$ cat src/rtl/intc_8051.sv
// 8051-style interrupt controller: source latching, IE/IP SFRs, two-level priority arbitration,
// vector request handshake to the PC. Optional ack watchdog under `INTC_ACK_TIMEOUT_EN`.
module intc_8051 #(
`ifdef INTC_ACK_TIMEOUT_EN
    parameter int unsigned ACK_TIMEOUT = 15,
`endif
    parameter logic [7:0] ADDR_IE = 8'hA8,
    parameter logic [7:0] ADDR_IP = 8'hB8
) (
    input  logic       clk,
    input  logic       rst,
    input  logic       int0_n,
    input  logic       int1_n,
    input  logic       it0,
    input  logic       it1,
    input  logic       tf0,
    input  logic       tf1,
    input  logic       ri,
    input  logic       ti,
    input  logic [7:0] sfr_addr,
    input  logic [7:0] sfr_wdata,
    input  logic       sfr_we,
    output logic [7:0] sfr_rdata,
    input  logic       int_ack,
    input  logic       reti,
    output logic       int_req,
    output logic [7:0] int_vec,
    output logic       clr_tf0,
    output logic       clr_tf1
`ifdef INTC_ACK_TIMEOUT_EN
    ,
    output logic       ack_err
`endif
);

    typedef enum logic [1:0] {StIdle, StReq, StWaitLow} state_e;

    state_e      state_q, state_d;
    logic [7:0]  ie_q, ie_d;
    logic [4:0]  ip_q, ip_d;
    logic        int0_s1_q, int0_s2_q, int0_dly_q;
    logic        int1_s1_q, int1_s2_q, int1_dly_q;
    logic        ie0_lat_q, ie0_lat_d;
    logic        ie1_lat_q, ie1_lat_d;
    logic        in_hi_q, in_hi_d;
    logic        in_lo_q, in_lo_d;
    logic        lvl_q, lvl_d;
    logic [2:0]  src_q, src_d;
    logic        int_req_q, int_req_d;
    logic [7:0]  int_vec_q, int_vec_d;
    logic        clr_tf0_q, clr_tf0_d;
    logic        clr_tf1_q, clr_tf1_d;
`ifdef INTC_ACK_TIMEOUT_EN
    localparam logic [3:0] TimeoutLast = 4'(ACK_TIMEOUT - 1);
    logic [3:0]  cnt_q, cnt_d;
    logic        ack_err_q, ack_err_d;
`endif

    logic        ie0_fall, ie1_fall;
    logic        acked, clr_ie0, clr_ie1;
    logic [4:0]  src_req, eligible, hi_req, lo_req;
    logic        win_valid, win_hi;
    logic [2:0]  win_idx;

    // Lowest index wins, matching the fixed polling order IE0, TF0, IE1, TF1, SER.
    function automatic logic [2:0] first_idx(input logic [4:0] v);
        logic [2:0] idx;
        idx = 3'd0;
        for (int i = 4; i >= 0; i--) begin
            if (v[i]) idx = 3'(i);
        end
        return idx;
    endfunction

    assign ie0_fall = int0_dly_q & ~int0_s2_q;
    assign ie1_fall = int1_dly_q & ~int1_s2_q;
    assign acked    = (state_q == StReq) && int_ack;
    assign clr_ie0  = acked && (src_q == 3'd0);
    assign clr_ie1  = acked && (src_q == 3'd2);

    always_comb begin
        // A new edge arriving with the vector ack must not be lost, so set beats clear.
        ie0_lat_d = ie0_lat_q;
        if (!it0)          ie0_lat_d = 1'b0;
        else if (ie0_fall) ie0_lat_d = 1'b1;
        else if (clr_ie0)  ie0_lat_d = 1'b0;

        ie1_lat_d = ie1_lat_q;
        if (!it1)          ie1_lat_d = 1'b0;
        else if (ie1_fall) ie1_lat_d = 1'b1;
        else if (clr_ie1)  ie1_lat_d = 1'b0;

        src_req[0] = it0 ? (ie0_lat_q | ie0_fall) : ~int0_s2_q;
        src_req[1] = tf0;
        src_req[2] = it1 ? (ie1_lat_q | ie1_fall) : ~int1_s2_q;
        src_req[3] = tf1;
        src_req[4] = ri | ti;
    end

    always_comb begin
        eligible  = src_req & ie_q[4:0] & {5{ie_q[7]}};
        hi_req    = eligible & ip_q;
        lo_req    = eligible & ~ip_q;
        win_valid = 1'b0;
        win_hi    = 1'b0;
        win_idx   = 3'd0;
        if ((|hi_req) && !in_hi_q) begin
            win_valid = 1'b1;
            win_hi    = 1'b1;
            win_idx   = first_idx(hi_req);
        end else if ((|lo_req) && !in_hi_q && !in_lo_q) begin
            win_valid = 1'b1;
            win_idx   = first_idx(lo_req);
        end
    end

    always_comb begin
        ie_d      = ie_q;
        ip_d      = ip_q;
        state_d   = state_q;
        in_hi_d   = in_hi_q;
        in_lo_d   = in_lo_q;
        lvl_d     = lvl_q;
        src_d     = src_q;
        int_req_d = int_req_q;
        int_vec_d = int_vec_q;
        clr_tf0_d = 1'b0;
        clr_tf1_d = 1'b0;
`ifdef INTC_ACK_TIMEOUT_EN
        cnt_d     = cnt_q;
        ack_err_d = ack_err_q;
`endif

        if (sfr_we && (sfr_addr == ADDR_IE)) ie_d = sfr_wdata;
        if (sfr_we && (sfr_addr == ADDR_IP)) ip_d = sfr_wdata[4:0];

        if (reti) begin
            if (in_hi_q) in_hi_d = 1'b0;
            else         in_lo_d = 1'b0;
        end

        case (state_q)
            StIdle: begin
                if (win_valid) begin
                    int_req_d = 1'b1;
                    int_vec_d = {2'b00, win_idx, 3'b011};
                    src_d     = win_idx;
                    lvl_d     = win_hi;
                    state_d   = StReq;
`ifdef INTC_ACK_TIMEOUT_EN
                    cnt_d     = 4'd0;
`endif
                end
            end
            StReq: begin
                if (int_ack) begin
                    int_req_d = 1'b0;
                    if (lvl_q) in_hi_d = 1'b1;
                    else       in_lo_d = 1'b1;
                    clr_tf0_d = (src_q == 3'd1);
                    clr_tf1_d = (src_q == 3'd3);
                    state_d   = StWaitLow;
                end
`ifdef INTC_ACK_TIMEOUT_EN
                else if (cnt_q == TimeoutLast) begin
                    int_req_d = 1'b0;
                    ack_err_d = 1'b1;
                    state_d   = StIdle;
                end else begin
                    cnt_d = cnt_q + 4'd1;
                end
`endif
            end
            StWaitLow: begin
                if (!int_ack) state_d = StIdle;
            end
            default: state_d = StIdle;
        endcase
    end

    always_ff @(posedge clk) begin
        if (rst) begin
            state_q    <= StIdle;
            ie_q       <= 8'h00;
            ip_q       <= 5'h00;
            int0_s1_q  <= 1'b1;
            int0_s2_q  <= 1'b1;
            int0_dly_q <= 1'b1;
            int1_s1_q  <= 1'b1;
            int1_s2_q  <= 1'b1;
            int1_dly_q <= 1'b1;
            ie0_lat_q  <= 1'b0;
            ie1_lat_q  <= 1'b0;
            in_hi_q    <= 1'b0;
            in_lo_q    <= 1'b0;
            lvl_q      <= 1'b0;
            src_q      <= 3'd0;
            int_req_q  <= 1'b0;
            int_vec_q  <= 8'h00;
            clr_tf0_q  <= 1'b0;
            clr_tf1_q  <= 1'b0;
`ifdef INTC_ACK_TIMEOUT_EN
            cnt_q      <= 4'd0;
            ack_err_q  <= 1'b0;
`endif
        end else begin
            state_q    <= state_d;
            ie_q       <= ie_d;
            ip_q       <= ip_d;
            int0_s1_q  <= int0_n;
            int0_s2_q  <= int0_s1_q;
            int0_dly_q <= int0_s2_q;
            int1_s1_q  <= int1_n;
            int1_s2_q  <= int1_s1_q;
            int1_dly_q <= int1_s2_q;
            ie0_lat_q  <= ie0_lat_d;
            ie1_lat_q  <= ie1_lat_d;
            in_hi_q    <= in_hi_d;
            in_lo_q    <= in_lo_d;
            lvl_q      <= lvl_d;
            src_q      <= src_d;
            int_req_q  <= int_req_d;
            int_vec_q  <= int_vec_d;
            clr_tf0_q  <= clr_tf0_d;
            clr_tf1_q  <= clr_tf1_d;
`ifdef INTC_ACK_TIMEOUT_EN
            cnt_q      <= cnt_d;
            ack_err_q  <= ack_err_d;
`endif
        end
    end

    always_comb begin
        if (sfr_addr == ADDR_IE)      sfr_rdata = ie_q;
        else if (sfr_addr == ADDR_IP) sfr_rdata = {3'b000, ip_q};
        else                          sfr_rdata = 8'h00;
    end

    assign int_req = int_req_q;
    assign int_vec = int_vec_q;
    assign clr_tf0 = clr_tf0_q;
    assign clr_tf1 = clr_tf1_q;
`ifdef INTC_ACK_TIMEOUT_EN
    assign ack_err = ack_err_q;
`endif

endmodule
$ cat config.mk
export PLATFORM = ihp-sg13g2
export DESIGN_NAME = intc_8051
export DESIGN_NICKNAME = d
export VERILOG_FILES = /design/src/rtl/intc_8051.sv
export SDC_FILE = /design/constraint.sdc
export NUM_CORES = 1
export LEC_CHECK = 0
export ABC_CLOCK_PERIOD_IN_PS = 2700
export BUFFER_PORTS_ARGS = -buffer_cell sg13g2_buf_2
export CAP_MARGIN = 20
export CORE_UTILIZATION = 35
export CTS_BUF_LIST = sg13g2_buf_4
export DETAILED_ROUTE_END_ITERATION = 16
export HOLD_SLACK_MARGIN = 0.02
export PLACE_DENSITY = 0.64
export SLEW_MARGIN = 40
export SYNTH_ARGS = -nofsm -noshare
export SYNTH_HDL_FRONTEND = slang
export SYNTH_SLANG_ARGS = --single-unit
$ cat constraint.sdc
create_clock -name clk -period 2.7 [get_ports clk]
set_input_delay 0.54 -clock clk [delete_from_list [all_inputs] [get_ports clk]]
set_output_delay 0.54 -clock clk [all_outputs]
set_load 0.1 [all_outputs]
Yosys cells after proc, flatten, opt, wreduce, memory -nomap -nowiden
Index checks and enable logic that the tools add are counted.
- add/sub/neg operators: 0
- multiply operators: 0
- div/mod/pow operators: 0
- order comparisons: 0
- eq/ne operators: 10
- shift-type cells: 0
- muxes and demuxes: 39
- bitwise logic cells: 16
- reductions and logical operators: 23
- operators with widths (operator ; number):
    3-bit two-way mux ; 12
    5-bit AND ; 4
    1-bit two-way mux ; 20
    8-bit == test, second input constant ; 2
    5-bit OR reduction ; 2
    1-bit logical AND ; 8
    8-bit two-way mux ; 1
    3-bit by 2-bit == test with 1-bit output, second input constant ; 2
    2-bit two-way mux ; 3
    2-bit != test, second input constant ; 3
    1-bit inverter ; 6
    2-bit one-hot mux with 3 select lines ; 1
    3-bit AND reduction ; 2
    2-bit nonzero test ; 3
    5-bit two-way mux ; 1
    5-bit inverter ; 1
    2-bit OR reduction ; 2
    3-bit by 1-bit == test with 1-bit output, second input constant ; 1
    3-bit zero test ; 1
    1-bit OR ; 3
    3-bit OR reduction ; 1
    1-bit AND ; 2
    2-bit by 1-bit == test with 1-bit output, second input constant ; 1
    2-bit == test, second input constant ; 1
    4 further kinds ; 5
- bits in registers: 37
- bits in latches: 0
- bits in writable memories: 0
- memory bits (read-only): 0
- memories kept: 0

Logic depth before layout (Yosys ltp)
Gate-level depths: netlist of the first run.
- depth in word-level cells: 14
- mapped depth: 7
- gate-level depth less buffers: 7

Worst setup path after synthesis of the first run
OpenSTA, ideal clock, no wires.
- path type: input-to-output
- start point: input port sfr_addr[6]
- end point: output port sfr_rdata[0]
- arrival: 1.665 ns
- data required time: 2.160 ns
- path slack: 0.495 ns
- stages on the path: 4
- path through: nor4_1 nand4_1 buf_1 nor2_1
- longest elaborated chain between the ends: 3
- ends and longest elaborated chain (what ; RTL line ; text):
    start, declared ; 20 ; input logic [7:0] sfr_addr,
    8-bit == test ; 235 ; else if (sfr_addr == ADDR_IP) sfr_rdata = {3'b000, ip_q};
    5-bit two-way mux ; 235 ;
    8-bit two-way mux (*) ; 234 ; if (sfr_addr == ADDR_IE) sfr_rdata = ie_q;
    end, declared ; 23 ; output logic [7:0] sfr_rdata,
Every way passes the cells marked *; elsewhere a longest branch is shown, timed or not.

Worst setup path after layout of the first run
- start point: input port sfr_addr[6]
- end point: output port sfr_rdata[5]
- longest elaborated chain between the ends: 2
- ends and longest elaborated chain (what ; RTL line):
    8-bit == test ; 234
    8-bit two-way mux ; 234
Every way passes these cells.

==> results of run 1 <==
logic make-up after synthesis:
group,count (synthesis),synth area share
AND/OR/NAND/NOR,101,0.2756
flip-flops,33,0.5148
buffers and inverters,22,0.04449
AO/OA/AOI/OAI,51,0.1559
XOR/XNOR,1,0.004622
other,2,0.004622
through the flow:
| stage | power (W) | setup slack [ps] |
|---|---|---|
| after floorplan | 0.0006884 | 495.3 |
| after global placement | 0.0007052 | 611.5 |
| after detailed placement | 0.0007055 | 534.6 |
| after CTS | 0.0009570 | 538.1 |
| after global routing | 0.0009868 | 440.9 |
| final | 0.0009478 | 518.5 |
path summary, 6_finish.rpt:
kind              slack (ps)         from           end  cells past startpoint
hold reg to reg          290    int0_s1_q     int0_s2_q                      1
setup reg to reg        1210      ie_q[7]      src_q[1]                      7
hold / removal           290    int0_s1_q     int0_s2_q                      1
setup / recovery         520  sfr_addr[6]  sfr_rdata[5]                      6
cell type report:
type	count	share of cell area
clock buffer	9	0.03327
clock inverter	7	0.009704
inverter	11	0.01525
multi-input combinational	153	0.3489
sequential	33	0.4117
tie	36	0.06654
timing repair buffer	51	0.1146
state kept, by name, indices dropped and copies added (netlist names), 2 cells and up:
| name | cells |
|---|---|
| src_q | 3 |
| ie_q | 8 |
| state_q | 2 |
| ip_q | 5 |
per-layer routing:
metal / vias up / global-route usage / part of all wire / routed length [µm]
Metal1: 863 / - / - / -
Metal2: 653 / 0.1407 / 0.59 / 3461
Metal4: 4 / 0 / 0.016 / 96
Metal3: 25 / 0.07499 / 0.39 / 2319
Metal5: - / 0 / 0.0019 / 11
critical path, delay by kind of cell:
family / cells / cell delay [ps]
simple gates: 4 / 820
buf+inv: 2 / 280
where the power goes:
part | internal (W) | switching [W]
clock | 0.000130 | 0.000119
combinational | 0.0000148 | 0.0000270
sequential | 0.000656 | 0.00000122
cells in the final DEF, fill, tap and decap left out, drive strengths merged, types with 3 or more instances in the layout:
cell type / Yosys / final
nor2: 15 / 15
and2: 5 / 5
or2: 9 / 9
nand2b: 3 / 3
tielo: 1 / 3
dfrbpq: 33 / 33
inv: 11 / 18
nand2: 38 / 38
tiehi: 1 / 33
a21oi: 30 / 30
buf: 11 / 60
o21ai: 13 / 13
nor2b: 12 / 12
nor3: 8 / 8
a22oi: 6 / 6
and3: 4 / 4
==> reports/metrics.csv, run 1 <==
metric;value;unit
status;finished clean;
worst slew pin tran;356.4;ps
H-tree levels;3;
Final Critical Period;2181;ps
CTS tree;built;
antenna violations before repair;0;
share of cells above drive strength 1;0.1933;
post-synthesis instance area;3141;µm²
Synth Instances;210;
Via Count;1545;
worst skew pair latency;220;ps
number of global-route vias before repair;1602;
# Post-CTS Setup Buffers;0;
Critical Path Max Stage Delay;270;ps
area delta synth->final;25.01;%
vias per inst;5.150;
Pleak;299.4;nW
period utilization;0.8080;
Final Max Slew Viols;0;
global-route wire length before repair;9684;µm
Commonest cells post-synth;nand2_1, dfrbpq_1, a21oi_1;
crit path capture type;output port;
die area;16830;µm²
final layout net count;324;
Hold Fails Final Rpt;0;
placed cell count;284;
gr ovfl total;0;
top post-synthesis cells by area;dfrbpq_1, nand2_1, a21oi_1;
detailed placement HPWL;4731;µm
CP Launch Type;primary input;
Max-slew headroom;0.8579;
worst IR drop on VDD;2.051;mV
routed wire length;5887;µm
maxcap violations;0;
dpl cell area;3758;µm²
Synth cell types;28;
CP max stage cell;nand4_1;
height of the die;129.7;µm
Setup Skew;3.278;ps
count leader, synth;nand2_1;
# resized after CTS;0;
CP Class;in -> out;
# fillers;538;
root buf cell;buf_4;
routability congestion estimate;0.4661;
Multi-input gate area;1370;µm²
All-Layer GR Usage;0.05180;
Finished Layout Cells;300;
# hold bufs at CTS;0;
Antenna Diode Count;0;
Final TNS setup;0;ps
clock slew at reported path FFs;40;ps
row count;24;
Hold Path Class;reg -> reg;
largest net degree at the start of global routing;9;
Core Util, Final;0.4600;
PwrDens;241.4;nW/µm²
Antenna Violating Nets Remaining;0;
critical path peak fanout;5;
RSZ-0062 raised after global routing;no;
Setup violations, final;0;
design area;3926;µm²
drt wl/cell;19.62;µm
YS warnings;1;
Seq/Total Area, Yosys;0.5148;
Synth top area share;0.5148;
Port Buffers;44;
Seq cells post-synth;33;
I/O pin count;48;
Well Taps;0;
Most common cell on crit path;buf_2;
mean area per synthesized cell;14.96;µm²
Main synth FF type;dfrbpq_1;
CTS Buffer Depth;2;
drt first pass iters;4;
DRC Markers;0;
post-synthesis cell type with the largest combined area;dfrbpq_1;
crit-path cells;buf_2 -> nor4_1 -> nand4_1 -> nor2_1 -> and2_1 -> buf_2;
clock sinks;33;
Placeable Area;8535;µm²
Initial Util;0.3680;
DIE WIDTH;129.7;µm
Fin Hold WS;286.3;ps
f_max;0.4584;GHz
initial drt markers;73;
Seq. cell area;1617;µm²
CP required;2160;ps
arrival time at the worst endpoint;1640;ps
cts bufs inserted;9;
max-fanout violation count;0;
Power figures use the tool's default switching activity.
==> run 2: changes to the inputs <==
--- a/config.mk
+++ b/config.mk
@@ -5,14 +5,15 @@
 export SDC_FILE = /design/constraint.sdc
 export NUM_CORES = 1
 export LEC_CHECK = 0
-export ABC_CLOCK_PERIOD_IN_PS = 2700
+export ABC_AREA = 1
+export ABC_CLOCK_PERIOD_IN_PS = 2150
 export BUFFER_PORTS_ARGS = -buffer_cell sg13g2_buf_2
 export CAP_MARGIN = 20
 export CORE_UTILIZATION = 35
 export CTS_BUF_LIST = sg13g2_buf_4
 export DETAILED_ROUTE_END_ITERATION = 16
 export HOLD_SLACK_MARGIN = 0.02
-export PLACE_DENSITY = 0.64
+export PLACE_DENSITY = 0.63
 export SLEW_MARGIN = 40
 export SYNTH_ARGS = -nofsm -noshare
 export SYNTH_HDL_FRONTEND = slang
==> constraint.sdc (replaced) <==
create_clock -name clk -period 2.15 [get_ports clk]
set_input_delay 0.43 -clock clk [delete_from_list [all_inputs] [get_ports clk]]
set_output_delay 0.43 -clock clk [all_outputs]
set_load 0.1 [all_outputs]
==> run 2 against run 1 <==
Sequential share of layout area fell by 0.88 points. Cell area increased by 2.2%. Wire length is 0.22% higher. Via count increased by 0.26%. Critical path depth grew 1. Flip-flop and latch count stayed put. Critical path type unchanged. Register-to-register slack worse by 310 ps. Critical endpoint is now sfr_rdata[0]. Synthesized cell count rose by 8.6%. Total power rose by 26%. Count of clock-buffer cells in the layout is the same.
==> reports/metrics.csv, run 2 <==
metric;value;unit
status;finished clean;
DRC Markers;0;
most frequent cells in the layout;buf_2, inv_1, dfrbpq_1, tiehi, nand2_1;
final layout net count;342;
number of global-route vias before repair;1675;
H-tree levels;3;
CP startpoint;sfr_addr[6];
Via Count;1549;
# hold bufs at CTS;0;
RSZ-0062 raised after global routing;no;
CP required;1720;ps
Hold Path Origin;int0_s1_q;
post-synthesis cell type with the largest combined area;dfrbpq_1;
routed wire length;5900;µm
CP Launch Type;primary input;
mean area per synthesized cell;14.20;µm²
Port Buffers;44;
maxcap violations;0;
I/O pin count;48;
Synth cell types;25;
Final Critical Period;1899;ps
area delta synth->final;23.87;%
# Post-CTS Setup Buffers;0;
cts bufs inserted;9;
main combinational cell family by area after synthesis;simple AND/OR/NAND/NOR gates;
Max-slew headroom;0.8946;
crit path capture type;output port;
clock slew at reported path FFs;40;ps
Final TNS setup;0;ps
detailed placement HPWL;4803;µm
share of cells above drive strength 1;0.2296;
CTS tree;built;
Synth Instances;228;
# resized after CTS;0;
gr ovfl total;0;
All-Layer GR Usage;0.05060;
simple-gate share of the synthesized area;0.2807;
row count;25;
worst slew pin tran;264.4;ps
Main synth FF type;dfrbpq_1;
routed wl Metal4;92;µm
DIE WIDTH;131.2;µm
worst skew pair latency;220;ps
worst IR drop on VDD;2.191;mV
clock sinks;33;
Seq/Total Area, Yosys;0.4992;
vias per inst;4.871;
antenna violations before repair;0;
period utilization;0.8834;
drt first pass iters;4;
Metal3 Routed Length;2684;µm
arrival time at the worst endpoint;1470;ps
CP Class;in -> out;
f_max;0.5265;GHz
XOR/XNOR Fraction of Synth Area;0;
Final Max Slew Viols;0;
Placeable Area;9027;µm²
Well Taps;0;
drt wl/cell;18.55;µm
commonest non-fill, non-tap cell in the layout;buf_2;
height of the die;131.2;µm
Initial Util;0.3588;
dpl ws;246.1;ps
post-synthesis instance area;3239;µm²
Metal2 Wirelength;3123;µm
top flop regs;ie_q: 8 flops, ip_q: 5 flops, src_q: 3 flops;
Worst Slack Setup Final;250.6;ps
Biggest register;ie_q;
Seq cells post-synth;33;
worst r2r src;ie_q[7];
Synth top area share;0.4992;
YS warnings;1;
routability congestion estimate;0.5092;
critical path peak fanout;8;
Setup violations, final;0;
Setup Skew;4.621;ps
CTS Buffer Depth;2;
die area;17210;µm²
largest net degree at the start of global routing;9;
PwrDens;298.3;nW/µm²
root buf cell;buf_4;
Hold Path Class;reg -> reg;
Hold Fails Final Rpt;0;
Antenna Diode Count;0;
Commonest cells post-synth;dfrbpq_1, inv_1, nand2_1;
global-route wire length before repair;9604;µm
Largest register FFs;8;
Antenna Violating Nets Remaining;0;
top post-synthesis cells by area;dfrbpq_1, nand2_1, o21ai_1;
Pleak;321.2;nW
compound-cell area share of the yosys netlist;0.1226;
mux contribution to synthesized area;0;
max-fanout violation count;0;
initial drt markers;56;
[run 2: changes by cell type after synthesis, sizes merged, moves of 5 or more]
cell	previous run	this run
inv	11	37
a21oi	30	19
or2	9	0
nand4	1	6
nor2	15	23
nand3	2	13
nor2b	12	4
o21ai	13	20
[run 2: power by group]
part           switching, W  internal, W
registers        0.00000170     0.000824
clock network      0.000153     0.000163
logic             0.0000361    0.0000197
total              0.000190      0.00101
[run 2: path summary, 6_finish.rpt]
kind,slack [ps],cells past startpoint,endpoint
hold reg to reg,270,1,int0_s2_q
hold / removal,270,1,int0_s2_q
setup reg to reg,900,12,src_q[0]
setup / recovery,250,7,sfr_rdata[0]
[run 2: cell type report]
cell class / count / area [µm²]
clock buffer: 9 / 130.6
sequential: 33 / 1617
fill: 600 / 5015
inverter: 37 / 215.9
multi-input combinational: 146 / 1306
tie: 36 / 261.3
timing repair buffer: 50 / 442.7
clock inverter: 7 / 38.10
[run 2: per-stage QoR]
stage / util / cell area (µm²) / power [W] / hold WS [ps] / std cells
6_report: 0.4444 / 4012 / 0.001197 / 268.6 / 318
3_5_place_dp: 0.4257 / 3843 / 0.0008899 / 258.9 / 302
4_1_cts: 0.4444 / 4012 / 0.001208 / 271.9 / 318
3_3_place_gp: 0.4257 / 3843 / 0.0008890 / 254.6 / 302
5_1_grt: 0.4444 / 4012 / 0.001241 / 282.2 / 318
2_1_floorplan: - / 3485 / 0.0008679 / 252.6 / 262
[run 2: critical path, stage by stage]
cell and delay [ps]:
buf_2 60, inv_1 30, nand4_1 120, nor4_2 150, nand2_1 270, o21ai_1 170, buf_2 250
[run 2: cell families (layout without fill, tap and decap cells)]
logic type	count (synthesis)	after routing
buffers and inverters	47	103
AND/OR/NAND/NOR	103	103
flip-flops	33	33
other	2	36
AO/OA/AOI/OAI	43	43
[run 2: routing by layer]
layer | global-route usage | part of all wire
Metal4 | 0.0008228 | 0.016
Metal5 | 0 | 0
Metal2 | 0.1199 | 0.53
Metal3 | 0.08587 | 0.45
==> run 3: changes to the inputs <==
--- a/config.mk
+++ b/config.mk
@@ -12,6 +12,7 @@
 export CORE_UTILIZATION = 35
 export CTS_BUF_LIST = sg13g2_buf_4
 export DETAILED_ROUTE_END_ITERATION = 16
+export GPL_TIMING_DRIVEN = 0
 export HOLD_SLACK_MARGIN = 0.02
 export PLACE_DENSITY = 0.63
 export SLEW_MARGIN = 40
==> run 3 against run 2 <==
Wire length increased by 6.0%. Largest power group unchanged. Hold slack better by 1.7 ps. Largest cell class unchanged. Clock power is 2% higher. Clock skew hardly changed. Flip-flop and latch count unchanged. Highest routed layer unchanged. Die area stayed put.
==> reports/metrics.csv, run 3 (synthesis gave the netlist of run 2 again) <==
metric;value;unit
Well Taps;0;
gr ovfl total;0;
Setup Skew;4.765;ps
PwrDens;295.8;nW/µm²
critical path peak fanout;8;
Hold Fails Final Rpt;0;
Most common cell on crit path;buf_2;
# resized after CTS;0;
Antenna Violating Nets Remaining;0;
antenna violations before repair;0;
Port Buffers;43;
worst skew pair latency;230;ps
area delta synth->final;25.77;%
top flop regs;ie_q: 8 flops, ip_q: 5 flops, src_q: 3 flops;
RSZ-0062 raised after global routing;no;
Hold Path End;int0_s2_q;
largest net degree at the start of global routing;9;
Hold Path Class;reg -> reg;
f_max;0.5145;GHz
Pleak;317.6;nW
most frequent cells in the layout;buf_2, inv_1, dfrbpq_1, tiehi, nand2_1;
number of global-route vias before repair;1664;
CTS tree;built;
Final Critical Period;1944;ps
global-route wire length before repair;10040;µm
worst slew pin tran;268.9;ps
commonest non-fill, non-tap cell in the layout;buf_2;
Hold Path Cell Cnt;1;
CP required;1720;ps
flop-to-flop setup slack;870;ps
I/O pin count;48;
CTS Buffer Depth;2;
initial drt markers;72;
Antenna Diode Count;0;
DIE WIDTH;131.2;µm
Critical Path Max Stage Delay;290;ps
arrival time at the worst endpoint;1510;ps
height of the die;131.2;µm
design area;4073;µm²
Core Util, Final;0.4513;
crit-path cells;buf_2 -> inv_1 -> nand4_1 -> nor4_2 -> nand2_1 -> o21ai_1 -> buf_2;
Final Max Slew Viols;0;
clock sinks;33;
Final TNS setup;0;ps
Initial Util;0.3588;
Hold Path Origin;int0_s1_q;
routability congestion estimate;0.5098;
CP Launch Type;primary input;
drt wl/cell;19.24;µm
status;finished clean;
Worst R2R End;src_q[0];
period utilization;0.9040;
Biggest register;ie_q;
final layout net count;349;
max-fanout violation count;0;
detailed placement HPWL;4980;µm
CP max stage cell;nand2_1;
clock slew at reported path FFs;40;ps
# Post-CTS Setup Buffers;0;
dpl cell area;3905;µm²
DRC Markers;0;
# hold bufs at CTS;0;
All-Layer GR Usage;0.05366;
row count;25;
Max-slew headroom;0.8928;
routed wire length;6254;µm
Setup violations, final;0;
CP Class;in -> out;
worst r2r src;ie_q[7];
drt first pass iters;6;
crit path capture type;output port;
r2r worst-path depth;12;
Via Count;1587;
worst IR drop on VDD;5.518;mV
cts bufs inserted;9;
maxcap violations;0;
Placeable Area;9027;µm²
die area;17210;µm²
root buf cell;buf_4;
vias per inst;4.883;
Largest register FFs;8;
share of cells above drive strength 1;0.2338;
H-tree levels;3;
## run 3: cell count changes in the layout (fill, tap and decap cells not counted), sizes merged
cell  delta
buf      +7
## run 3: layout make-up
class / count / area [µm²]
multi-input combinational: 146 / 1306
fill: 594 / 4953
inverter: 37 / 215.9
timing repair buffer: 47 / 419.1
sequential: 33 / 1617
clock inverter: 7 / 38.10
clock buffer: 9 / 130.6
tie: 36 / 261.3
buffer: 10 / 85.28
## run 3: power breakdown
group	total [W]	switching [W]	internal [W]
combinational	0.0000586	0.0000373	0.0000213
sequential	0.000825	0.00000161	0.000823
clock	0.000321	0.000158	0.000163
total	0.00120	0.000197	0.00101
## run 3: stage by stage
stage / hold slack [ps] / cells / power, W / worst slack, ps
6_report: 270.3 / 325 / 0.001205 / 206.3
5_1_grt: 273.7 / 325 / 0.001247 / 73.99
4_1_cts: 273.1 / 325 / 0.001214 / 189.5
3_5_place_dp: 262.1 / 309 / 0.0008928 / 188.4
3_3_place_gp: 254.4 / 305 / 0.0008906 / 210.8
2_1_floorplan: 252.6 / 262 / 0.0008679 / 50.06
## run 3: worst max-delay path by stage
| stage | slack, ps | from | cells after the start | end |
|---|---|---|---|---|
| floorplan | 50 | sfr_addr[6] | 5 | sfr_rdata[0] |
| CTS | 190 | sfr_addr[6] | 7 | sfr_rdata[0] |
| global route | 70 | sfr_addr[6] | 7 | sfr_rdata[0] |
| finish | 210 | sfr_addr[6] | 7 | sfr_rdata[0] |
| global placement | 210 | sfr_addr[6] | 7 | sfr_rdata[0] |
| detailed placement | 190 | sfr_addr[6] | 7 | sfr_rdata[0] |
## run 3: per-layer routing
layer,up-vias,wire length [µm],track usage
Metal5,-,0,0
Metal2,663,3431,0.1311
Metal3,13,2770,0.08872
Metal4,0,52,0
Metal1,911,-,-
## run 3: worst max-delay path, delay by kind of cell
kind                   cells  cell delay, ps
AND/OR/NAND/NOR            3             560
buffers and inverters      3             350
AO/OA/AOI/OAI              1             190
